This run uses the IHP SG13G2 PDK with a modified .lib file. The gates' delay, capacitance and power values were changed, so the results differ from those of the original IHP SG13G2. The other PDK files (.lef, .gds, wire RC) are unchanged.

--- config.mk ---
export PLATFORM = ihp-sg13g2
export DESIGN_NAME = dot_matrix_scanner
export DESIGN_NICKNAME = d
export VERILOG_FILES = /design/src/rtl/dot_matrix_scanner.sv
export SDC_FILE = /design/constraint.sdc
export NUM_CORES = 1
export LEC_CHECK = 0
export BUFFER_PORTS_ARGS = -buffer_cell sg13g2_buf_2
export CAP_MARGIN = 20
export CORE_MARGIN = 25
export CORE_UTILIZATION = 45
export CTS_CLUSTER_SIZE = 4
export DETAILED_ROUTE_END_ITERATION = 8
export LIB_FILES = /design/modified/sg13g2_stdcell_typ_1p20V_25C.lib
export PLACE_DENSITY = 0.81
export SYNTH_ARGS = -nofsm -noshare
export SYNTH_HDL_FRONTEND = slang
export SYNTH_SLANG_ARGS = --single-unit
--- constraint.sdc ---
create_clock -name clk -period 0.8 [get_ports clk]
set_input_delay 0.08 -clock clk [delete_from_list [all_inputs] [get_ports clk]]
set_output_delay 0.08 -clock clk [all_outputs]
set_load 0.005 [all_outputs]
--- src/rtl/dot_matrix_scanner.sv ---
// Row-scan driver for a 16x16 LED dot matrix: BLANK/SHOW per row, frame_done per frame.
// Optional column scrolling is compiled in with `define DOT_SCROLL_EN.
module dot_matrix_scanner #(
  parameter int CLK_DIV       = 4,
  parameter int BLANK_CYCLES  = 1,
  parameter int SCROLL_FRAMES = 8
) (
  input  logic        clk,
  input  logic        rst,
  input  logic        enable,
  input  logic [15:0] col_in,
  output logic [3:0]  row_bin,
  output logic [15:0] row_sel,
  output logic [15:0] col_out,
  output logic        frame_done
);

  localparam int CNT_MAX = (CLK_DIV > BLANK_CYCLES) ? CLK_DIV : BLANK_CYCLES;
  localparam int CNT_W   = (CNT_MAX > 1) ? $clog2(CNT_MAX) : 1;
  localparam logic [CNT_W-1:0] SHOW_LAST  = CNT_W'(CLK_DIV - 1);
  localparam logic [CNT_W-1:0] BLANK_LAST = CNT_W'(BLANK_CYCLES - 1);

  if (CLK_DIV < 1 || BLANK_CYCLES < 1 || SCROLL_FRAMES < 1) begin : g_param_check
    $error("dot_matrix_scanner: CLK_DIV, BLANK_CYCLES and SCROLL_FRAMES must be >= 1");
  end

  typedef enum logic [1:0] {S_IDLE, S_BLANK, S_SHOW} state_t;

  state_t           r_state;
  logic [CNT_W-1:0] r_cnt;
  logic [3:0]       r_row;
  logic [3:0]       r_row_bin;
  logic [15:0]      r_row_sel;
  logic [15:0]      r_col_out;
  logic             r_frame_done;
  logic [15:0]      w_show_col;
  logic             w_frame_end;

  assign w_frame_end = enable && (r_state == S_SHOW) && (r_cnt == SHOW_LAST) && (r_row == 4'd15);

  function automatic logic [15:0] rotl16(input logic [15:0] v, input logic [3:0] s);
    logic [31:0] w;
    w = {v, v} << s;
    return w[31:16];
  endfunction

`ifdef DOT_SCROLL_EN
  localparam int FRM_W = (SCROLL_FRAMES > 1) ? $clog2(SCROLL_FRAMES) : 1;
  localparam logic [FRM_W-1:0] FRM_LAST = FRM_W'(SCROLL_FRAMES - 1);

  logic [3:0]       r_offset;
  logic [FRM_W-1:0] r_frm;

  // Offset and frame count survive enable drops; only rst clears them.
  always_ff @(posedge clk) begin
    if (rst) begin
      r_offset <= 4'd0;
      r_frm    <= '0;
    end else if (w_frame_end) begin
      if (r_frm == FRM_LAST) begin
        r_frm    <= '0;
        r_offset <= r_offset + 4'd1;
      end else begin
        r_frm <= r_frm + 1'b1;
      end
    end
  end

  assign w_show_col = rotl16(col_in, r_offset);
`else
  assign w_show_col = col_in;
`endif

  // r_col_out doubles as the latched column: loaded on SHOW entry, held through SHOW.
  always_ff @(posedge clk) begin
    if (rst || !enable) begin
      r_state      <= S_IDLE;
      r_cnt        <= '0;
      r_row        <= 4'd0;
      r_row_bin    <= 4'd0;
      r_row_sel    <= 16'd0;
      r_col_out    <= 16'd0;
      r_frame_done <= 1'b0;
    end else begin
      r_frame_done <= 1'b0;
      case (r_state)
        S_IDLE: begin
          r_state   <= S_BLANK;
          r_cnt     <= '0;
          r_row     <= 4'd0;
          r_row_bin <= 4'd0;
        end
        S_BLANK: begin
          if (r_cnt == BLANK_LAST) begin
            r_state   <= S_SHOW;
            r_cnt     <= '0;
            r_row_sel <= 16'd1 << r_row;
            r_col_out <= w_show_col;
          end else begin
            r_cnt <= r_cnt + 1'b1;
          end
        end
        S_SHOW: begin
          if (r_cnt == SHOW_LAST) begin
            r_state      <= S_BLANK;
            r_cnt        <= '0;
            r_row        <= r_row + 4'd1;
            r_row_bin    <= r_row + 4'd1;
            r_row_sel    <= 16'd0;
            r_col_out    <= 16'd0;
            r_frame_done <= w_frame_end;
          end else begin
            r_cnt <= r_cnt + 1'b1;
          end
        end
        default: r_state <= S_IDLE;
      endcase
    end
  end

  assign row_bin    = r_row_bin;
  assign row_sel    = r_row_sel;
  assign col_out    = r_col_out;
  assign frame_done = r_frame_done;

endmodule
--- ihp-sg13g2_excerpts/config.mk ---
# From ihp-sg13g2/config.mk (excerpt)
# The design's config.mk overrides what is set with ?=.
export DONT_USE_CELLS += \
sg13g2_lgcp_1 \
sg13g2_sighold \
sg13g2_slgcp_1 \
sg13g2_dfrbp_2
export IO_PLACER_V ?= Metal2
export IO_PLACER_H ?= Metal3
export MIN_ROUTING_LAYER    ?= Metal2
export MAX_ROUTING_LAYER    ?= Metal5
--- ihp-sg13g2_excerpts/tech.lef ---
# From ihp-sg13g2/lef/sg13g2_tech.lef (excerpt)
LAYER Metal2
  TYPE ROUTING ;
  DIRECTION VERTICAL ;
  PITCH 0.48 ;
  WIDTH 0.20 ;
END Metal2
LAYER Metal3
  TYPE ROUTING ;
  DIRECTION HORIZONTAL ;
  PITCH 0.42 ;
  WIDTH 0.20 ;
END Metal3
LAYER Metal4
  TYPE ROUTING ;
  DIRECTION VERTICAL ;
  PITCH 0.48 ;
  WIDTH 0.20 ;
END Metal4
LAYER Metal5
  TYPE ROUTING ;
  DIRECTION HORIZONTAL ;
  PITCH 0.42 ;
  WIDTH 0.20 ;
END Metal5
# From ihp-sg13g2/lef/sg13g2_stdcell.lef (excerpt)
SITE CoreSite
  CLASS CORE ;
  SIZE 0.48 BY 3.78 ;
END CoreSite
--- ihp-sg13g2_excerpts/setRC.tcl ---
# From ihp-sg13g2/setRC.tcl (excerpt)
# kohm/um and pF/um, for estimates until the routed wires are extracted.
set_layer_rc -layer Metal2 -resistance 2.53519E-03 -capacitance 1.69121E-04
set_layer_rc -layer Metal3 -resistance 1.54329E-03 -capacitance 1.82832E-04
set_layer_rc -layer Metal4 -resistance 6.31424E-04 -capacitance 1.66454E-04
set_layer_rc -layer Metal5 -resistance 6.84051E-04 -capacitance 8.57431E-05
set_wire_rc -signal -resistance 2.07259E-03 -capacitance 1.73072E-04
set_wire_rc -clock -resistance 2.48603E-03 -capacitance 1.44812E-04
--- ihp-sg13g2_excerpts/modified/cells.lib ---
/* Modified .lib (not the original IHP SG13G2 values) */
/* An excerpt, not the whole library; the values are the modified ones that the flow read. Cells:
   for some kinds of gate, the type with the most total area after synthesis of the first run. It
   also covers part of the worst setup path after synthesis of the first run. Delay tables are given
   for some arcs of that path, cut to the rows and columns near its slews and loads. Of an arc's
   conditions, only those that set its delay on the path are kept. The other tables are samples, cut
   to their first index points. Everything else is left out. */
/* /design/modified/sg13g2_stdcell_typ_1p20V_25C.lib (modified) */
library (sg13g2_stdcell_typ_1p20V_25C) {
  delay_model : table_lookup;
  capacitive_load_unit (1,pf);
  leakage_power_unit : "1pW";
  time_unit : "1ns";
  voltage_unit : "1V";
  nom_voltage : 1.2;
  power_lut_template (POWER_7x7ds1) {
    variable_1 : input_transition_time;
    variable_2 : total_output_net_capacitance;
  }
  lu_table_template (TIMING_DELAY_7x7ds1) {
    variable_1 : input_net_transition;
    variable_2 : total_output_net_capacitance;
  }
  power_lut_template (passive_POWER_7x1ds1) {
    variable_1 : input_transition_time;
  }
  cell (sg13g2_a21oi_1) {
    area : 9.072;
    cell_leakage_power : 65.2519;
    pin (Y) {
      direction : "output";
      function : "!((A1*A2)+B1)";
      max_capacitance : 0.3;
      internal_power () {
        related_pin : "B1";
        rise_power (POWER_7x7ds1) {
          index_1 ("0.0186, 0.0966, 0.174");
          index_2 ("0.001, 0.0234");
          values ( \
            "0.00271188, 0.00325296", \
            "0.00264, 0.00295201", \
            "0.00282622, 0.00285944" \
          );
        }
      }
    }
    pin (A1) {
      direction : "input";
      capacitance : 0.00319476;
    }
    pin (A2) {
      direction : "input";
      capacitance : 0.00323246;
    }
    pin (B1) {
      direction : "input";
      capacitance : 0.00305099;
    }
  }
  cell (sg13g2_a22oi_1) {
    area : 10.8486;
    pin (Y) {
      direction : "output";
      function : "!((A1*A2)+(B1*B2))";
      max_capacitance : 0.3;
      timing () {
        related_pin : "A1";
        timing_sense : negative_unate;
        timing_type : combinational;
        when : "(A2 * B1)";
        cell_fall (TIMING_DELAY_7x7ds1) {
          index_1 ("0.0966, 0.174");
          index_2 ("0.001, 0.0234");
          values ( \
            "0.0486952, 0.116294", \
            "0.0617387, 0.140236" \
          );
        }
      }
    }
    pin (A1) {
      direction : "input";
      capacitance : 0.00328983;
    }
    pin (A2) {
      direction : "input";
      capacitance : 0.00328143;
    }
    pin (B1) {
      direction : "input";
      capacitance : 0.00322014;
    }
    pin (B2) {
      direction : "input";
      capacitance : 0.00319631;
    }
  }
  cell (sg13g2_and4_1) {
    area : 14.5152;
    cell_leakage_power : 161.024;
    pin (X) {
      direction : "output";
      function : "(A*B*C*D)";
      max_capacitance : 0.3;
      timing () {
        related_pin : "A";
        timing_sense : positive_unate;
        timing_type : combinational;
        cell_rise (TIMING_DELAY_7x7ds1) {
          index_1 ("0.0186, 0.0966");
          index_2 ("0.001, 0.0234, 0.039");
          values ( \
            "0.0614428, 0.106191, 0.130798", \
            "0.0776844, 0.122803, 0.147366" \
          );
        }
      }
    }
    pin (A) {
      direction : "input";
      capacitance : 0.00218019;
    }
    pin (B) {
      direction : "input";
      capacitance : 0.00229613;
    }
    pin (C) {
      direction : "input";
      capacitance : 0.00229189;
    }
    pin (D) {
      direction : "input";
      capacitance : 0.00229922;
    }
  }
  cell (sg13g2_buf_1) {
    area : 7.2576;
    cell_leakage_power : 82.7377;
    pin (X) {
      direction : "output";
      function : "A";
      max_capacitance : 0.3;
    }
    pin (A) {
      direction : "input";
      capacitance : 0.00233129;
    }
  }
  cell (sg13g2_buf_4) {
    area : 14.5152;
    pin (X) {
      direction : "output";
      function : "A";
      max_capacitance : 1.2;
      timing () {
        related_pin : "A";
        timing_sense : positive_unate;
        timing_type : combinational;
        cell_fall (TIMING_DELAY_7x7ds1) {
          index_1 ("0.0186, 0.0966");
          index_2 ("0.001, 0.0936");
          values ( \
            "0.057449, 0.116514", \
            "0.0918575, 0.151851" \
          );
        }
      }
    }
    pin (A) {
      direction : "input";
      capacitance : 0.00381321;
    }
  }
  cell (sg13g2_dfrbpq_1) {
    area : 48.9888;
    cell_leakage_power : 280.784;
    pin (Q) {
      direction : "output";
      function : "IQ";
      max_capacitance : 0.3;
      timing () {
        related_pin : "CLK";
        timing_sense : non_unate;
        timing_type : rising_edge;
        cell_rise (TIMING_DELAY_7x7ds1) {
          index_1 ("0.0186, 0.0966, 0.174");
          index_2 ("0.001, 0.0234");
          values ( \
            "0.0984766, 0.13958", \
            "0.122146, 0.163612", \
            "0.138318, 0.179707" \
          );
        }
      }
    }
    pin (CLK) {
      direction : "input";
      capacitance : 0.00365598;
      internal_power () {
        rise_power (passive_POWER_7x1ds1) {
          index_1 ("0.0186, 0.0966, 0.174");
          values ( \
            "0.0173435, 0.016737, 0.0167784" \
          );
        }
      }
    }
    pin (D) {
      direction : "input";
      capacitance : 0.0018739;
    }
    pin (RESET_B) {
      direction : "input";
      capacitance : 0.00671439;
    }
    ff (IQ,IQN) {
      clear : "RESET_B'";
      clocked_on : "CLK";
      next_state : "D";
    }
  }
  cell (sg13g2_inv_1) {
    area : 5.4432;
    cell_leakage_power : 66.1534;
    pin (Y) {
      direction : "output";
      function : "!(A)";
      max_capacitance : 0.3;
      timing () {
        related_pin : "A";
        timing_sense : negative_unate;
        timing_type : combinational;
        cell_rise (TIMING_DELAY_7x7ds1) {
          index_1 ("0.0186, 0.0966, 0.174");
          index_2 ("0.001, 0.0234, 0.039");
          values ( \
            "0.0166574, 0.0687665, 0.103791", \
            "0.0322651, 0.103177, 0.139597", \
            "0.040062, 0.130434, 0.171102" \
          );
        }
      }
    }
    pin (A) {
      direction : "input";
      capacitance : 0.00381371;
    }
  }
  cell (sg13g2_nand4_1) {
    area : 10.8864;
    cell_leakage_power : 51.2802;
    pin (Y) {
      direction : "output";
      function : "!(A*B*C*D)";
      max_capacitance : 0.3;
      timing () {
        related_pin : "A";
        timing_sense : negative_unate;
        timing_type : combinational;
        cell_rise (TIMING_DELAY_7x7ds1) {
          index_1 ("0.0186, 0.0966");
          index_2 ("0.001, 0.0234, 0.039");
          values ( \
            "0.0141723, 0.0471912, 0.0696743", \
            "0.0273132, 0.069679, 0.0928408" \
          );
        }
      }
      internal_power () {
        related_pin : "D";
        rise_power (POWER_7x7ds1) {
          index_1 ("0.0186, 0.0966");
          index_2 ("0.001, 0.0234");
          values ( \
            "0.00403481, 0.00397", \
            "0.00368527, 0.00382618" \
          );
        }
      }
    }
    pin (A) {
      direction : "input";
      capacitance : 0.00275619;
    }
    pin (B) {
      direction : "input";
      capacitance : 0.00288993;
    }
    pin (C) {
      direction : "input";
      capacitance : 0.00290791;
    }
    pin (D) {
      direction : "input";
      capacitance : 0.00287937;
    }
  }
  cell (sg13g2_nor2_1) {
    area : 7.2576;
    cell_leakage_power : 48.9249;
    pin (Y) {
      direction : "output";
      function : "!(A+B)";
      max_capacitance : 0.3;
    }
    pin (A) {
      direction : "input";
      capacitance : 0.00392248;
    }
    pin (B) {
      direction : "input";
      capacitance : 0.00376559;
    }
  }
  cell (sg13g2_nor2b_2) {
    area : 12.7008;
    pin (Y) {
      direction : "output";
      function : "!(A+!B_N)";
      max_capacitance : 0.6;
      timing () {
        related_pin : "B_N";
        timing_sense : positive_unate;
        timing_type : combinational;
        cell_rise (TIMING_DELAY_7x7ds1) {
          index_1 ("0.0186, 0.0966");
          index_2 ("0.001, 0.0468");
          values ( \
            "0.0714871, 0.194724", \
            "0.106091, 0.229436" \
          );
        }
      }
    }
    pin (A) {
      direction : "input";
      capacitance : 0.00731643;
    }
    pin (B_N) {
      direction : "input";
      capacitance : 0.00345781;
    }
  }
  cell (sg13g2_o21ai_1) {
    area : 9.072;
    cell_leakage_power : 92.4472;
    pin (Y) {
      direction : "output";
      function : "!((A1+A2)*B1)";
      max_capacitance : 0.3;
      timing () {
        related_pin : "A1";
        timing_sense : negative_unate;
        timing_type : combinational;
        cell_rise (TIMING_DELAY_7x7ds1) {
          index_1 ("0.0186, 0.0966");
          index_2 ("0.001, 0.0234");
          values ( \
            "0.0387681, 0.129704", \
            "0.055302, 0.148499" \
          );
        }
      }
    }
    pin (A1) {
      direction : "input";
      capacitance : 0.0034727;
    }
    pin (A2) {
      direction : "input";
      capacitance : 0.00344082;
    }
    pin (B1) {
      direction : "input";
      capacitance : 0.00330592;
    }
  }
  cell (sg13g2_or4_1) {
    area : 14.5152;
    cell_leakage_power : 111.698;
    pin (X) {
      direction : "output";
      function : "(A+B+C+D)";
      max_capacitance : 0.3;
      timing () {
        related_pin : "C";
        timing_sense : positive_unate;
        timing_type : combinational;
        cell_fall (TIMING_DELAY_7x7ds1) {
          index_1 ("0.0186, 0.0966");
          index_2 ("0.001, 0.0234, 0.039");
          values ( \
            "0.118029, 0.179543, 0.209217", \
            "0.136224, 0.198192, 0.227745" \
          );
        }
      }
    }
    pin (A) {
      direction : "input";
      capacitance : 0.00292427;
    }
    pin (B) {
      direction : "input";
      capacitance : 0.00282178;
    }
    pin (C) {
      direction : "input";
      capacitance : 0.00278476;
    }
    pin (D) {
      direction : "input";
      capacitance : 0.00269199;
    }
  }
  cell (sg13g2_tiehi) {
    area : 7.2576;
    cell_leakage_power : 60.3887;
    pin (L_HI) {
      direction : "output";
      function : "1";
    }
  }
  cell (sg13g2_xnor2_1) {
    area : 14.5152;
    cell_leakage_power : 165.552;
    pin (Y) {
      direction : "output";
      function : "!(A^B)";
      max_capacitance : 0.3;
      timing () {
        related_pin : "A";
        timing_sense : non_unate;
        timing_type : combinational;
        cell_rise (TIMING_DELAY_7x7ds1) {
          index_1 ("0.0186, 0.0966, 0.174");
          index_2 ("0.001, 0.0234");
          values ( \
            "0.0522203, 0.178958", \
            "0.0786603, 0.20984", \
            "0.0950853, 0.236512" \
          );
        }
      }
    }
    pin (A) {
      direction : "input";
      capacitance : 0.00713967;
    }
    pin (B) {
      direction : "input";
      capacitance : 0.00646215;
    }
  }
}
The following results are with the modified .lib, not the original.
Yosys cells after proc, flatten, opt, wreduce, memory -nomap -nowiden. Cells that the tools add are included.

Bits in registers: 41. Output and inout bits: 37. Word-level logic and storage cells: 44.

Add/sub/neg operators: 2. Equal/unequal tests: 6. Shift operators: 1. Muxes and demuxes: 13. Bitwise logic cells: 2. Reductions and logical operators: 14.

Operators with widths (count): case mux 16 bit (2 select lines) (2); two-way mux 16 bit (3); left shift 1 x 4 -> 16 bit (first input constant) (1); case mux 2 bit (3 select lines) (2); two-way mux 2 bit (4); case mux 4 bit (2 select lines) (1); adder 4 x 1 -> 4 bit (second input constant) (1); == test 2 bit (second input constant) (2); == test 4 bit (second input constant) (1); zero test 2 bit (2); two-way mux 4 bit (1); AND reduction 2 bit (2); nonzero test 2 bit (2); logical AND 1 bit (3); AND reduction 3 bit (1); nonzero test 3 bit (1); OR reduction 3 bit (1); adder 2 x 1 -> 2 bit (second input constant) (1); == test 2 x 1 -> 1 bit (second input constant) (1); inequality test 2 x 1 -> 1 bit (second input constant) (1); inequality test 2 bit (second input constant) (1); inverter 1 bit (2); zero test 1 bit (1); logical OR 1 bit (1).

Longest topological paths before layout. Gate-level depths: netlist of the first run.

Depth in word-level cells: 4. Mapped depth: 7. Mapped depth without buffers: 4.

Worst setup path after synthesis of the first run. No wires, ideal clock.

Path kind: flip-flop to flip-flop. From: register r_state[0]. To: register r_row_sel[7] (netlist: row_sel[7]). Setup time: 0.076 ns. Data arrival time: 0.610 ns. Setup slack: 0.114 ns. Cell stages (with the launch flop): 6. Path buffers: 1. Cells stage by stage: dfrbpq_1 -> nor2b_2 -> a22oi_1 -> buf_4 -> or4_1 -> a21oi_1.

Longest elaborated chain between the ends: 3.

RTL lines: start, declared (line 29) `state_t r_state;`; start signal, assigned (line 77) `r_state <= S_IDLE;`; start signal, assigned (line 88) `r_state <= S_BLANK;`; start signal, assigned (line 95) `r_state <= S_SHOW;`; == test 2 x 1 -> 1 bit / == test 2 bit (equally long branches) (line 86) `case (r_state)`; inequality test 2 bit (no line), or another cell as far along; AND reduction 3 bit (no line); end signal, assigned (line 97) `r_row_sel <= 16'd1 << r_row;`; end, declared (line 33) `logic [15:0] r_row_sel;`.

Parallel ways exist; a longest one is shown, timed or not. A chain may end at the register's enable or synchronous reset.

Worst setup path in the final report of the first run.
From: register r_state[0]. To: register r_col_out[7] (netlist: col_out[7]).

Longest elaborated chain between the ends: 3.

RTL lines: == test 2 x 1 -> 1 bit / == test 2 bit (equally long branches) (line 86); inequality test 2 bit (no line), or another cell as far along; AND reduction 3 bit (no line); end signal, assigned (line 98) `r_col_out <= w_show_col;`; end, declared (line 34) `logic [15:0] r_col_out;`.

Parallel ways exist; a longest one is shown, timed or not.

The excerpt's cells in the synthesized netlist of the first run.
Instances and area: dfrbpq_1 (count 41, area of all instances 2008.5 sq um); a21oi_1 (count 26, area of all instances 235.9 sq um); nand4_1 (count 17, area of all instances 185.1 sq um); a22oi_1 (count 14, area of all instances 151.9 sq um); nor2_1 (count 20, area of all instances 145.2 sq um); buf_1 (count 9, area of all instances 65.3 sq um); o21ai_1 (count 6, area of all instances 54.4 sq um); and4_1 (count 2, area of all instances 29.0 sq um); or4_1 (count 2, area of all instances 29.0 sq um); nor2b_2 (count 2, area of all instances 25.4 sq um); inv_1 (count 4, area of all instances 21.8 sq um); buf_4 (count 1, area of all instances 14.5 sq um); xnor2_1 (count 1, area of all instances 14.5 sq um); tiehi (count 1, area of all instances 7.3 sq um); types not in the excerpt (13) (count 52, area of all instances 471.7 sq um); total (count 198, area of all instances 3459.5 sq um).

Slew, load and delay along the worst setup path after synthesis of the first run. No wires, ideal clock.

Path kind: flip-flop to flip-flop. Clock arrival at the launching flip-flop: 0.0000 ns.

Arc by arc: dfrbpq_1 (pins CLK -> Q, transitions rise -> rise, slew at the input 0.0000 ns, fanout 6, output load 0.0223 pF, arc delay 0.1318 ns, output arrival 0.1318 ns); nor2b_2 (pins B_N -> Y, transitions rise -> rise, slew at the input 0.0623 ns, fanout 10, output load 0.0283 pF, arc delay 0.1643 ns, output arrival 0.2961 ns); a22oi_1 (pins A1 -> Y, transitions rise -> fall, slew at the input 0.1229 ns, fanout 1, output load 0.0036 pF, arc delay 0.0616 ns, output arrival 0.3577 ns); buf_4 (pins A -> X, transitions fall -> fall, slew at the input 0.0418 ns, fanout 7, output load 0.0264 pF, arc delay 0.0840 ns, output arrival 0.4416 ns); or4_1 (pins C -> X, transitions fall -> fall, slew at the input 0.0327 ns, fanout 1, output load 0.0032 pF, arc delay 0.1273 ns, output arrival 0.5690 ns); a21oi_1 (pins A2 -> Y, transitions fall -> rise, slew at the input 0.0304 ns, fanout 1, output load 0.0019 pF, arc delay 0.0411 ns, output arrival 0.6101 ns).

Data arrival time: 0.6101 ns. Data required time: 0.7236 ns. Setup slack: 0.1136 ns.

The following results are with the modified .lib, not the original.
==> impl_metrics.yaml, run 1 <==
outcome:
  status: "finished clean"
logic_synthesis:
  synth_area_leaders: "dfrbpq_1, a21oi_1, nand4_1, nand2_1, a22oi_1"
  syn_inst: 198
  synth_top_area_share: 0.581
  synth_common_cells: "dfrbpq_1, a21oi_1, nand2_1, nor2_1, nand4_1"
  syn_area_per_cell_sq_um: 17.5
  synth_cell_types: 27
  synthFlopType: "dfrbpq_1"
  synth_seq_cells: 41
  syn_area_sq_um: 3460
  yosysWarningCount: 1
  ys_seq_area_frac: 0.581
  synth_top_area_cell: "dfrbpq_1"
  synth_most_common_cell: "dfrbpq_1"
die:
  n_tap_cell: 0
  start_util: 0.479
  die_area_sq_um: 19000
  die_x_um: 138
  coreArea_sq_um: 7220
  row_count: 22
  die_h_um: 138
  ioPinCount: 56
worst_setup_path:
  cp.arrival_ns: 0.89
  crit_fanout: 6
  critical_path_required_ns: 0.94
  end_kind: "flop"
  cp_slowest_cell: "a22oi_1"
  reg2regPathDepth: 6
  path_cells: "nor2b_2, a22oi_1, buf_2, buf_2, nand2_1, a21oi_1"
  endpoint: "col_out[7]$_SDFFE_PP0P_"
  path_class: "flop to flop"
  r2r_end: "col_out[7]$_SDFFE_PP0P_"
  reg2reg_from: "r_state[0]$_SDFFE_PP0P_"
  cpMostUsedCell: "buf_2"
  critPathLaunchType: "flop"
  critical_path.max_stage_delay_ns: 0.16
  setup.worst_path.start: "r_state[0]$_SDFFE_PP0P_"
  r2r_slack_ns: 0.05
timing:
  tightest_slew_ns: 0.219
  min_period_ns: 0.751
  fanout_violations: 0
  setup_viol_count_final: 0
  rsz0062_at_grt: "no"
  clock_skew_ns: 0.00379
  fmax_mhz: 1330
  finalHoldViolCount: 0
  slew_viol_final: 0
  period_share: 0.939
  slew_headroom: 0.913
  fin_setup_tns_ns: 0
  setup_slack_ns: 0.0491
place:
  preCtsSetupSlack_ns: 0.0281
  post-dp-hpwl_um: 5940
  io_buffer_count: 55
  gp_congestion: 0.476
  placed_cell_area_sq_um: 4300
grt:
  grt_max_degree: 9
  antenna_found_initial: 0
  grt.total_usage: 0.0575
  grt.overflow.total: 0
  first_global_vias: 1838
  grt_pass1_wl_um: 12300
final_layout:
  fin_nets: 350
  drive_gt1_frac: 0.238
  area_growth_pct: 37.4
  antennaDiodeCount: 0
  final_area_sq_um: 4750
power_and_ir_drop:
  ir_drop_v: 0.0140
  powerDensity_nw_per_um2: 1230
  p_leak_nw: 162
route:
  drt-vias-per-instance: 5.38
  wl_um: 7850
  ant_nets: 0
  vias: 1806
  wl_per_cell_um: 23.4
  drc: 0
  dr.pass1.iters: 4
  drt_first_iter_violations: 144
hold_path:
  hp-class: "input pin to flop"
  hp-start: "enable"
clock_network:
  path_clk_slew_ns: 0.04
  clock-root-buffer: "buf_4"
  cts_tree: "built"
  clock_sinks: 41
  cts_made_buffers: 9
  clock_latency_ns: 0.22
  htree_levels: 3
  clock_path_buffers: 2
run:
  maxCapViolCount: 0
==> cells in the final DEF (no fill, tap or decap), types with 2 or more instances in the layout <==
| cell | instances |
|---|---|
| or4_1 | 2 |
| inv_1 | 11 |
| dlygate4sd3_1 | 16 |
| nor4_1 | 3 |
| nor2b_1 | 2 |
| a21oi_1 | 26 |
| nor2b_2 | 2 |
| nand3_1 | 3 |
| nand2b_1 | 6 |
| buf_4 | 12 |
| dfrbpq_2 | 4 |
| a22oi_1 | 14 |
| and2_1 | 2 |
| o21ai_1 | 6 |
| and4_1 | 2 |
| dfrbpq_1 | 37 |
| nor2_1 | 20 |
| tiehi | 41 |
| nand4_1 | 17 |
| nand2_1 | 25 |
| buf_1 | 17 |
| buf_2 | 62 |
==> stage by stage <==
stage | instances | hold WS (ns) | utilization | power (mW)
2_1_floorplan | 238 | 0.151 | - | 4.62
3_3_place_gp | 303 | 0.168 | 0.595 | 4.70
3_5_place_dp | 303 | 0.170 | 0.595 | 4.70
4_1_cts | 335 | 0.0306 | 0.654 | 5.84
5_1_grt | 336 | 0.0277 | 0.658 | 5.98
6_report | 336 | 0.0331 | 0.658 | 5.84
==> worst max-delay path: cells and delay by family (launching register included) <==
family          cells  cell delay, ns
simple gates        2            0.11
compound gates      2            0.21
flops               1            0.14
buf+inv             2            0.22
==> power breakdown <==
group | internal [mW] | switching (mW)
clock | 0.551 | 0.568
sequential | 4.39 | 0.0120
combinational | 0.166 | 0.149
total | 5.11 | 0.729
==> routing by layer <==
metal,global-route usage,routed length [um]
Metal4,0,116
Metal3,0.0785,3020
Metal5,0,0
Metal2,0.161,4710
==> cells by family (layout without fill, tap and decap cells) <==
group | after synthesis | after routing | synth area share
and+or+nand+nor | 88 | 88 | 0.228
DFF | 41 | 41 | 0.581
other | 1 | 41 | 0.00210
xor gates and xnor gates | 1 | 1 | 0.00420
AOI/OAI and AO/OA | 47 | 47 | 0.131
buffers and inverters | 20 | 118 | 0.0535
==> final cells by class <==
class,instances,area (sq um)
Inverter,4,21.8
Clock buffer,9,131
Tie cell,41,298
Fill cell,372,2470
Clock inverter,7,38.1
Timing Repair Buffer,98,991
Sequential cell,41,2020
Multi-Input combinational cell,136,1260
==> registers in the layout, indices dropped and copies added, names as in the netlist <==
| name | count |
|---|---|
| row_bin | 4 |
| row_sel | 16 |
| col_out | 16 |
| r_cnt | 2 |
| frame_done | 1 |
| r_state | 2 |
==> how the worst min path moves through the flow <==
stage | endpoint | slack [ns] | cells past startpoint
after global routing | row_sel[3]$_SDFFE_PP0P_ | 0.03 | 3
after detailed placement | col_out[14]$_SDFFE_PP0P_ | 0.17 | 2
final | row_sel[3]$_SDFFE_PP0P_ | 0.03 | 3
after floorplan | col_out[0]$_SDFFE_PP0P_ | 0.15 | 2
after global placement | col_out[4]$_SDFFE_PP0P_ | 0.17 | 2
after CTS | row_sel[3]$_SDFFE_PP0P_ | 0.03 | 3
==> timing repair <==
item	in CTS	in global routing
setup buffers	0	1
pin swaps	0	1
setup endpoints to repair	1	18
hold buffers	16	0
resized for setup	1	6
hold endpoints to repair	16	0
No activity file was read; power rests on OpenSTA's default activity.
==> inputs of run 2 (changes only) <==
- MAX_ROUTING_LAYER: default -> Metal4
- RECOVER_POWER: default -> 100
The following results are with the modified .lib, not the original.
==> run 2 against run 1 <==
  * Wire length down 1.1%
  * Highest routed layer unchanged
  * Maximum frequency down 1.3%
  * Sequential share of layout area up 0.77 points
  * Clock-buffer cell count unchanged
  * Combinational power down 3%
  * Non-clock buffer count unchanged
  * Power down 0.33%
  * Register-to-register slack about the same
  * Via count up 1.0%
  * Hold slack better by 0.0032 ns
  * Largest cell class unchanged
==> impl_metrics.yaml, run 2 (synthesis results as in run 1) <==
route:
  drt_first_iter_violations: 125
  vias: 1824
  ant_nets: 0
  wl_um: 7760
  drc: 0
  dr.pass1.iters: 4
  wl_per_cell_um: 23.1
  drt-vias-per-instance: 5.43
die:
  die_h_um: 138
  die_area_sq_um: 19000
  n_tap_cell: 0
  ioPinCount: 56
  coreArea_sq_um: 7220
  die_x_um: 138
  start_util: 0.479
  row_count: 22
clock_network:
  clock-root-buffer: "buf_4"
  path_clk_slew_ns: 0.05
  clock_sinks: 41
  cts_tree: "built"
  htree_levels: 3
  clock_latency_ns: 0.21
  cts_made_buffers: 9
  clock_path_buffers: 2
power_and_ir_drop:
  clkPwrFrac: 0.191
  pwr-share-comb: 0.052
  ir_drop_v: 0.0163
  internal-power_mw: 5.10
  power_mw: 5.82
  p_leak_nw: 162
  sw_frac_of_total: 0.124
  seq_power_share: 0.757
  powerDensity_nw_per_um2: 1250
  p_switching_mw: 0.720
worst_setup_path:
  path_cells: "nor2_1, a22oi_1, buf_2, a22oi_1, nor2_1"
  critical_path_buf_inv_count: 1
  path_delay_family: "compound AO/OA/AOI/OAI gates"
  crit_fanout: 8
  cp_slowest_cell: "buf_2"
  cp.arrival_ns: 0.90
  critical_path_required_ns: 0.93
  critPathLaunchType: "flop"
  path_class: "flop to flop"
  end_kind: "flop"
  critical_path.max_stage_delay_ns: 0.17
final_layout:
  final_area_sq_um: 4670
  area_growth_pct: 34.9
  final_common_cell: "buf_1"
  antennaDiodeCount: 0
  final_cell_mix: "buf_1, tiehi, dfrbpq_1, buf_2, a21oi_1"
  drive_gt1_frac: 0.122
  fin_nets: 350
timing:
  min_period_ns: 0.761
  finalHoldViolCount: 0
  setup_viol_count_final: 0
  fin_setup_tns_ns: 0
  slew_viol_final: 0
  fmax_mhz: 1310
  slew_headroom: 0.912
  tightest_slew_ns: 0.221
  setup_slack_ns: 0.0394
  fanout_violations: 0
  rsz0062_at_grt: "no"
  period_share: 0.951
  clock_skew_ns: 0.00391
grt:
  grt_max_degree: 9
  grt.total_usage: 0.0795
  grt_pass1_wl_um: 12300
  antenna_found_initial: 0
  first_global_vias: 1867
  grt.overflow.total: 0
place:
  post-dp-hpwl_um: 5940
  io_buffer_count: 55
  preCtsSetupSlack_ns: 0.0281
  gp_congestion: 0.584
  placed_cell_area_sq_um: 4300
outcome:
  status: "finished clean"
run:
  maxCapViolCount: 0
hold_path:
  hp-class: "input pin to flop"
-- run 2: cell types whose count changed in the layout (fill, tap and decap cells not counted) --
cell | before | now
buf_2 | 62 | 27
nor2b_2 | 2 | 0
buf_1 | 17 | 54
buf_4 | 12 | 10
nor2b_1 | 2 | 4
-- run 2: path summary, 6_finish.rpt --
path	startpoint	to	slack (ns)	depth (start not counted)
max reg2reg	r_cnt[1]$_SDFFE_PP0P_	row_sel[6]$_SDFFE_PP0P_	0.04	5
max	r_cnt[1]$_SDFFE_PP0P_	row_sel[6]$_SDFFE_PP0P_	0.04	5
min reg2reg	col_out[14]$_SDFFE_PP0P_	col_out[14]$_SDFFE_PP0P_	0.18	2
min	enable	row_sel[3]$_SDFFE_PP0P_	0.04	3
-- run 2: cell type report --
| class | count | area (sq um) |
|---|---|---|
| fill | 397 | 2560 |
| clock buffer | 9 | 131 |
| tie | 41 | 298 |
| multi-input combinational | 136 | 1250 |
| clock inverter | 7 | 38.1 |
| sequential | 41 | 2020 |
| inverter | 4 | 21.8 |
| timing repair buffer | 98 | 913 |
-- run 2: power groups by stage --
| stage | Sequential [mW] | Combinational [mW] | Clock (mW) |
|---|---|---|---|
| after detailed placement | 4.46 | 0.246 | 0 |
| final | 4.40 | 0.305 | 1.11 |
| after global placement | 4.46 | 0.243 | 0 |
| after floorplan | 4.45 | 0.163 | 0 |
| after CTS | 4.40 | 0.304 | 1.14 |
| after global routing | 4.40 | 0.333 | 1.24 |
-- run 2: what timing repair did --
item / 4_1_cts / 5_1_grt
setup buffers: 0 / 1
pin swaps: 0 / 1
gates cloned: 0 / 0
gates resized for setup: 1 / 5
hold buffers: 16 / 0
endpoints found under the setup margin: 1 / 18
hold endpoints to repair: 16 / 0
-- run 2: tightest hold or removal path, cell delays in order --
cell,delay (ns)
buf_2,0.05
nand2b_1,0.07
a21oi_1,0.03
-- run 2: per-stage QoR --
| step | hold WS [ns] | std cells | util |
|---|---|---|---|
| 2_1_floorplan | 0.151 | 238 | - |
| 4_1_cts | 0.0306 | 335 | 0.654 |
| 6_report | 0.0363 | 336 | 0.646 |
| 3_3_place_gp | 0.168 | 303 | 0.595 |
| 3_5_place_dp | 0.170 | 303 | 0.595 |
| 5_1_grt | 0.0294 | 336 | 0.646 |
-- run 2: per-layer routing --
layer	global-route usage	routed length [um]	vias up
Metal1	-	-	968
Metal2	0.158	4630	811
Metal3	0.0798	2990	45
Metal4	0	141	0
Metal5	-	0	-
